--- src/rtl/fir_sample_demux.sv ---
// Routes one valid/ready sample stream to one of NUM_OUT registered output lanes,
// by explicit select or round-robin. Optional drop counter: FIR_DEMUX_DROP_CNT_EN.
module fir_sample_demux #(
  parameter int unsigned WIDTH   = 8,
  parameter int unsigned NUM_OUT = 3,
  parameter int unsigned SEL_W   = 2
) (
  input  logic                     clk,
  input  logic                     rst_n,
  input  logic [WIDTH-1:0]         in_data,
  input  logic                     in_valid,
  output logic                     in_ready,
  input  logic [SEL_W-1:0]         in_sel,
  input  logic                     rr_mode,
  output logic [NUM_OUT*WIDTH-1:0] out_data,
  output logic [NUM_OUT-1:0]       out_valid,
  input  logic [NUM_OUT-1:0]       out_ready,
  output logic [SEL_W-1:0]         rr_ptr,
  output logic                     err_sel,
  output logic [7:0]               drop_cnt
);

  typedef enum logic {StEmpty, StFull} lane_state_e;

  lane_state_e      r_state     [NUM_OUT];
  lane_state_e      w_state_nxt [NUM_OUT];
  logic [WIDTH-1:0] r_data      [NUM_OUT];
  logic [SEL_W-1:0] w_tgt;
  logic [SEL_W-1:0] r_rr_ptr;
  logic [SEL_W-1:0] w_rr_ptr_nxt;
  logic             w_tgt_ok;
  logic             w_in_ready;
  logic             w_accept;
  logic [NUM_OUT-1:0] w_load;
  logic [NUM_OUT-1:0] w_full;
  logic             r_err_sel;

  always_comb begin
    w_tgt    = rr_mode ? r_rr_ptr : in_sel;
    w_tgt_ok = ({1'b0, w_tgt} < (SEL_W + 1)'(NUM_OUT));
  end

  // An out-of-range target matches no lane, so it is always ready and loads nothing.
  always_comb begin
    w_in_ready = 1'b1;
    w_load     = '0;
    w_full     = '0;
    for (int k = 0; k < NUM_OUT; k++) begin
      w_full[k] = (r_state[k] == StFull);
    end
    for (int k = 0; k < NUM_OUT; k++) begin
      if (w_tgt == SEL_W'(k)) begin
        w_in_ready = !w_full[k] || out_ready[k];
      end
    end
    w_accept = in_valid && w_in_ready;
    for (int k = 0; k < NUM_OUT; k++) begin
      w_load[k] = w_accept && (w_tgt == SEL_W'(k));
    end
  end

  // Lane FSM: state register
  always_ff @(posedge clk or negedge rst_n) begin
    if (!rst_n) begin
      for (int k = 0; k < NUM_OUT; k++) r_state[k] <= StEmpty;
    end else begin
      for (int k = 0; k < NUM_OUT; k++) r_state[k] <= w_state_nxt[k];
    end
  end

  // Lane FSM: next state
  always_comb begin
    for (int k = 0; k < NUM_OUT; k++) begin
      w_state_nxt[k] = r_state[k];
      unique case (r_state[k])
        StEmpty: w_state_nxt[k] = w_load[k] ? StFull : StEmpty;
        StFull:  w_state_nxt[k] = (out_ready[k] && !w_load[k]) ? StEmpty : StFull;
        default: w_state_nxt[k] = StEmpty;
      endcase
    end
  end

  // Lane FSM: outputs
  always_comb begin
    out_data  = '0;
    out_valid = '0;
    for (int k = 0; k < NUM_OUT; k++) begin
      out_valid[k]               = w_full[k];
      out_data[k*WIDTH +: WIDTH] = r_data[k];
    end
  end

  always_ff @(posedge clk or negedge rst_n) begin
    if (!rst_n) begin
      for (int k = 0; k < NUM_OUT; k++) r_data[k] <= '0;
    end else begin
      for (int k = 0; k < NUM_OUT; k++) begin
        if (w_load[k]) r_data[k] <= in_data;
      end
    end
  end

  always_comb begin
    w_rr_ptr_nxt = r_rr_ptr;
    if (w_accept && rr_mode) begin
      w_rr_ptr_nxt = (r_rr_ptr == SEL_W'(NUM_OUT - 1)) ? '0 : r_rr_ptr + SEL_W'(1);
    end
  end

  always_ff @(posedge clk or negedge rst_n) begin
    if (!rst_n) begin
      r_rr_ptr  <= '0;
      r_err_sel <= 1'b0;
    end else begin
      r_rr_ptr  <= w_rr_ptr_nxt;
      r_err_sel <= w_accept && !w_tgt_ok;
    end
  end

`ifdef FIR_DEMUX_DROP_CNT_EN
  logic [7:0] r_drop_cnt;

  always_ff @(posedge clk or negedge rst_n) begin
    if (!rst_n) begin
      r_drop_cnt <= 8'h00;
    end else if (w_accept && !w_tgt_ok && (r_drop_cnt != 8'hFF)) begin
      r_drop_cnt <= r_drop_cnt + 8'h01;
    end
  end

  assign drop_cnt = r_drop_cnt;
`else
  assign drop_cnt = 8'h00;
`endif

  assign in_ready = w_in_ready;
  assign rr_ptr   = r_rr_ptr;
  assign err_sel  = r_err_sel;

endmodule

--- config.mk ---
export PLATFORM = ihp-sg13g2
export DESIGN_NAME = fir_sample_demux
export DESIGN_NICKNAME = d
export VERILOG_FILES = /design/src/rtl/fir_sample_demux.sv
export SDC_FILE = /design/constraint.sdc
export NUM_CORES = 1
export LEC_CHECK = 0
export ABC_AREA = 1
export BUFFER_PORTS_ARGS = -buffer_cell sg13g2_buf_4
export CAP_MARGIN = 0
export CORE_AREA = 20 20 122 125
export DETAILED_ROUTE_END_ITERATION = 16
export DIE_AREA = 0 0 142 145
export GPL_ROUTABILITY_DRIVEN = 0
export GPL_TIMING_DRIVEN = 0
export PLACE_DENSITY_LB_ADDON = 0.1
export SLEW_MARGIN = 20
export SYNTH_ARGS = -nofsm -noshare
export SYNTH_HDL_FRONTEND = slang
export SYNTH_SLANG_ARGS = --single-unit
--- constraint.sdc ---
create_clock -name clk -period 1.6 [get_ports clk]
set_clock_uncertainty 0.2 [all_clocks]
set_input_delay 0.08 -clock clk [delete_from_list [all_inputs] [get_ports clk]]
set_output_delay 0.08 -clock clk [all_outputs]
set_load 0.01 [all_outputs]
==> run metrics <==
reg2reg end rr_ptr[0]; Synth area leaders dfrbpq_1 58%, nand2_1 12%, inv_1 4.5%, nor2b_1 3.6%, o21ai_1 3.6%; Net Sw Frac 23.8%; Mapped Area 2540 um^2; clk root buf buf_4; worst hold start in_sel[0]; Post-Synthesis Cells 166; critical path type primary input to flip-flop; Design Area, Final 3850 um^2; Register Area 1470 um^2; Hold Fails Final Rpt 0; Clk pwr share 13.3%; DR pass1 iterations 4; drt via density 4.76; CTS buffer count 9; fin. max-slew vios 0; CTS tree built; Ports 56; number of global-route vias before repair 1,412; WHS Endpoint out_data[2]; Hold Crit Class primary input to flip-flop; Clock Path Buffers 2; Req. time, crit path 1.50 ns; area share of the largest cell type after synthesis 57.9%; post-synth top area cell dfrbpq_1; internal power 2.22 mW; hold path cells 7; fin crit share 95.7%; initial DRC count 64; synthesis-stage register bit count 30; Post-DP HPWL 4940 um; max frequency 653 MHz; I/O Buffers 47; NumNets Final 279; core footprint 10,400 um^2; Max-Cap Viols 0; fraction of layout cells with a size suffix above 1 29.0%; Worst-path clk slew 0.04 ns; Die Y 145 um; clk sinks 30; Avg WL per Cell 23.7 um; pin count of the biggest net entering global routing 9; first-pass GRT wire length 9460 um; R2R Setup Slk 0.11 ns; Final min period 1.53 ns; Max VDD drop 8350 uV; Detail Route Antenna Nets 0; syn avg cell area 15.3 um^2; Synth Warn # 1; fill cell count 720; Placed Area 3340 um^2; Site Rows 27; reg2reg path depth 9; die area 20,600 um^2; # diodes 0; Initial Util 24.5%; leakage power 425 nW; startpoint types primary input; Total Routed Length 6220 um; H-tree Lvls 3; Psw 0.696 mW; multi-input logic area 851 um^2; Remaining Overflow, GRT 0; sequential-to-total area share from yosys stat 57.9%; antenna violations before repair 0; Cell Pwr Density 759 nW/um^2; gr usage total 4.37%; Most used DFF post-synth dfrbpq_1; DRC 0; CP max FO 4; final setup TNS 0 ns; Worst-Skew Late Latency 0.22 ns; Vias 1,246; Final Setup Violations 0; Tapcell Cnt 0; Area growth, synth to finish 51.4%; Cell variety after synth 19; Worst slew margin 90.0%; max-fanout violation count 0; status finished, final reports clean; sequential power share 53.9%; die span in x 142 um; slew at the pin with the worst max-slew slack 0.252 ns; reg-to-reg startpoint rr_ptr[0]; Worst setup EP type flip-flop; Comb power frac 32.8%; CP arrival 1.43 ns
==> registers in the layout, indices dropped and copies added (netlist names) <==
register	count
out_data	24
out_valid	3
rr_ptr	2
err_sel	1
==> logic make-up after synthesis <==
| group | share of synthesized area (%) |
|---|---|
| flip-flops | 57.9 |
| AND/OR/NAND/NOR | 29.1 |
| AO/OA/AOI/OAI | 3.93 |
| buffers and inverters | 8.79 |
| other | 0.286 |
==> power groups by stage <==
stage	logic [mW]	clock network, mW	registers [mW]
floorplan	0.298	0	1.62
global placement	0.877	0	1.58
detailed placement	0.891	0	1.58
CTS	0.966	0.400	1.57
global route	1.06	0.428	1.60
finish	0.958	0.388	1.57
==> critical path, cell delays in order <==
cell and delay, ns:
dlygate4sd3_1 0.36, buf_4 0.08, nand2_1 0.04, nand2_2 0.08, nand3_1 0.09, nand2_1 0.10
nor2b_2 0.09, nand2_1 0.07, a21oi_1 0.07, dlygate4sd3_1 0.37
==> cell usage in the layout (no fill, tap or decap), types with 2 or more instances in the layout <==
cell / n
buf_4: 57
nand2_1: 41
dfrbpq_1: 29
inv_1: 22
dlygate4sd3_1: 19
buf_1: 18
o21ai_1: 10
nor2_1: 10
nor2b_1: 9
nor3_1: 9
nand2_2: 8
tielo: 8
nand2b_1: 4
nand3_1: 4
buf_2: 4
nand4_1: 2
nor2b_2: 2
==> synth_stat cells, types with 4 or more instances <==
cell type	number
inv_1	21
nand2b_1	4
nand2_1	43
buf_1	9
nand3_1	4
nor3_1	9
nor2_1	10
o21ai_1	10
nor2b_1	10
nand2_2	6
dfrbpq_1	30
==> worst max path at each step <==
stage / from / to / slack (ns) / depth (start not counted)
floorplan: rr_ptr[0] / out_data[0] / 0.35 / 9
global placement: rr_ptr[0] / out_data[6] / 0.15 / 9
detailed placement: rr_ptr[0] / out_data[3] / 0.0008 / 10
CTS: out_ready[1] / rr_ptr[0] / 0.02 / 10
global route: in_sel[1] / rr_ptr[0] / -0.004 / 10
finish: in_sel[1] / rr_ptr[0] / 0.07 / 10
==> metal layers <==
layer	up-vias	routed length, um	GRT usage (%)
Metal5	-	0	0
Metal3	2	2600	6.71
Metal4	0	29	0
Metal1	708	-	-
Metal2	536	3590	11.3
==> cell type report <==
cell class	count	share of cell area (%)
Buffer	12	2.55
Clock buffer	9	3.40
Clock inverter	2	0.283
Inverter	22	3.30
Multi-Input combinational cell	101	22.1
Sequential cell	30	38.3
Tie cell	8	1.51
Timing Repair Buffer	78	28.6
==> through the flow <==
| step | hold WS [ns] | cells | total power [mW] | setup WS, ns | utilization (%) |
|---|---|---|---|---|---|
| 6_report | 0.0603 | 262 | 2.92 | 0.0687 | 37.0 |
| 5_1_grt | 0.0808 | 262 | 3.09 | -0.00450 | 37.0 |
| 3_5_place_dp | 0.0569 | 229 | 2.47 | 0.000840 | 32.1 |
| 4_1_cts | 0.0183 | 259 | 2.94 | 0.0193 | 36.6 |
| 3_3_place_gp | 0.0609 | 220 | 2.46 | 0.151 | 31.5 |
| 2_1_floorplan | -0.0230 | 173 | 1.92 | 0.349 | - |
==> repair_timing <==
action / in CTS / in global routing
pin swaps: 1 / 5
setup buffers: 1 / 2
setup endpoints to repair: 5 / 11
endpoints found under the hold margin: 32 / 1
hold buffers: 18 / 1
gates resized for setup: 0 / 7
(Power assumes the default switching activity.)
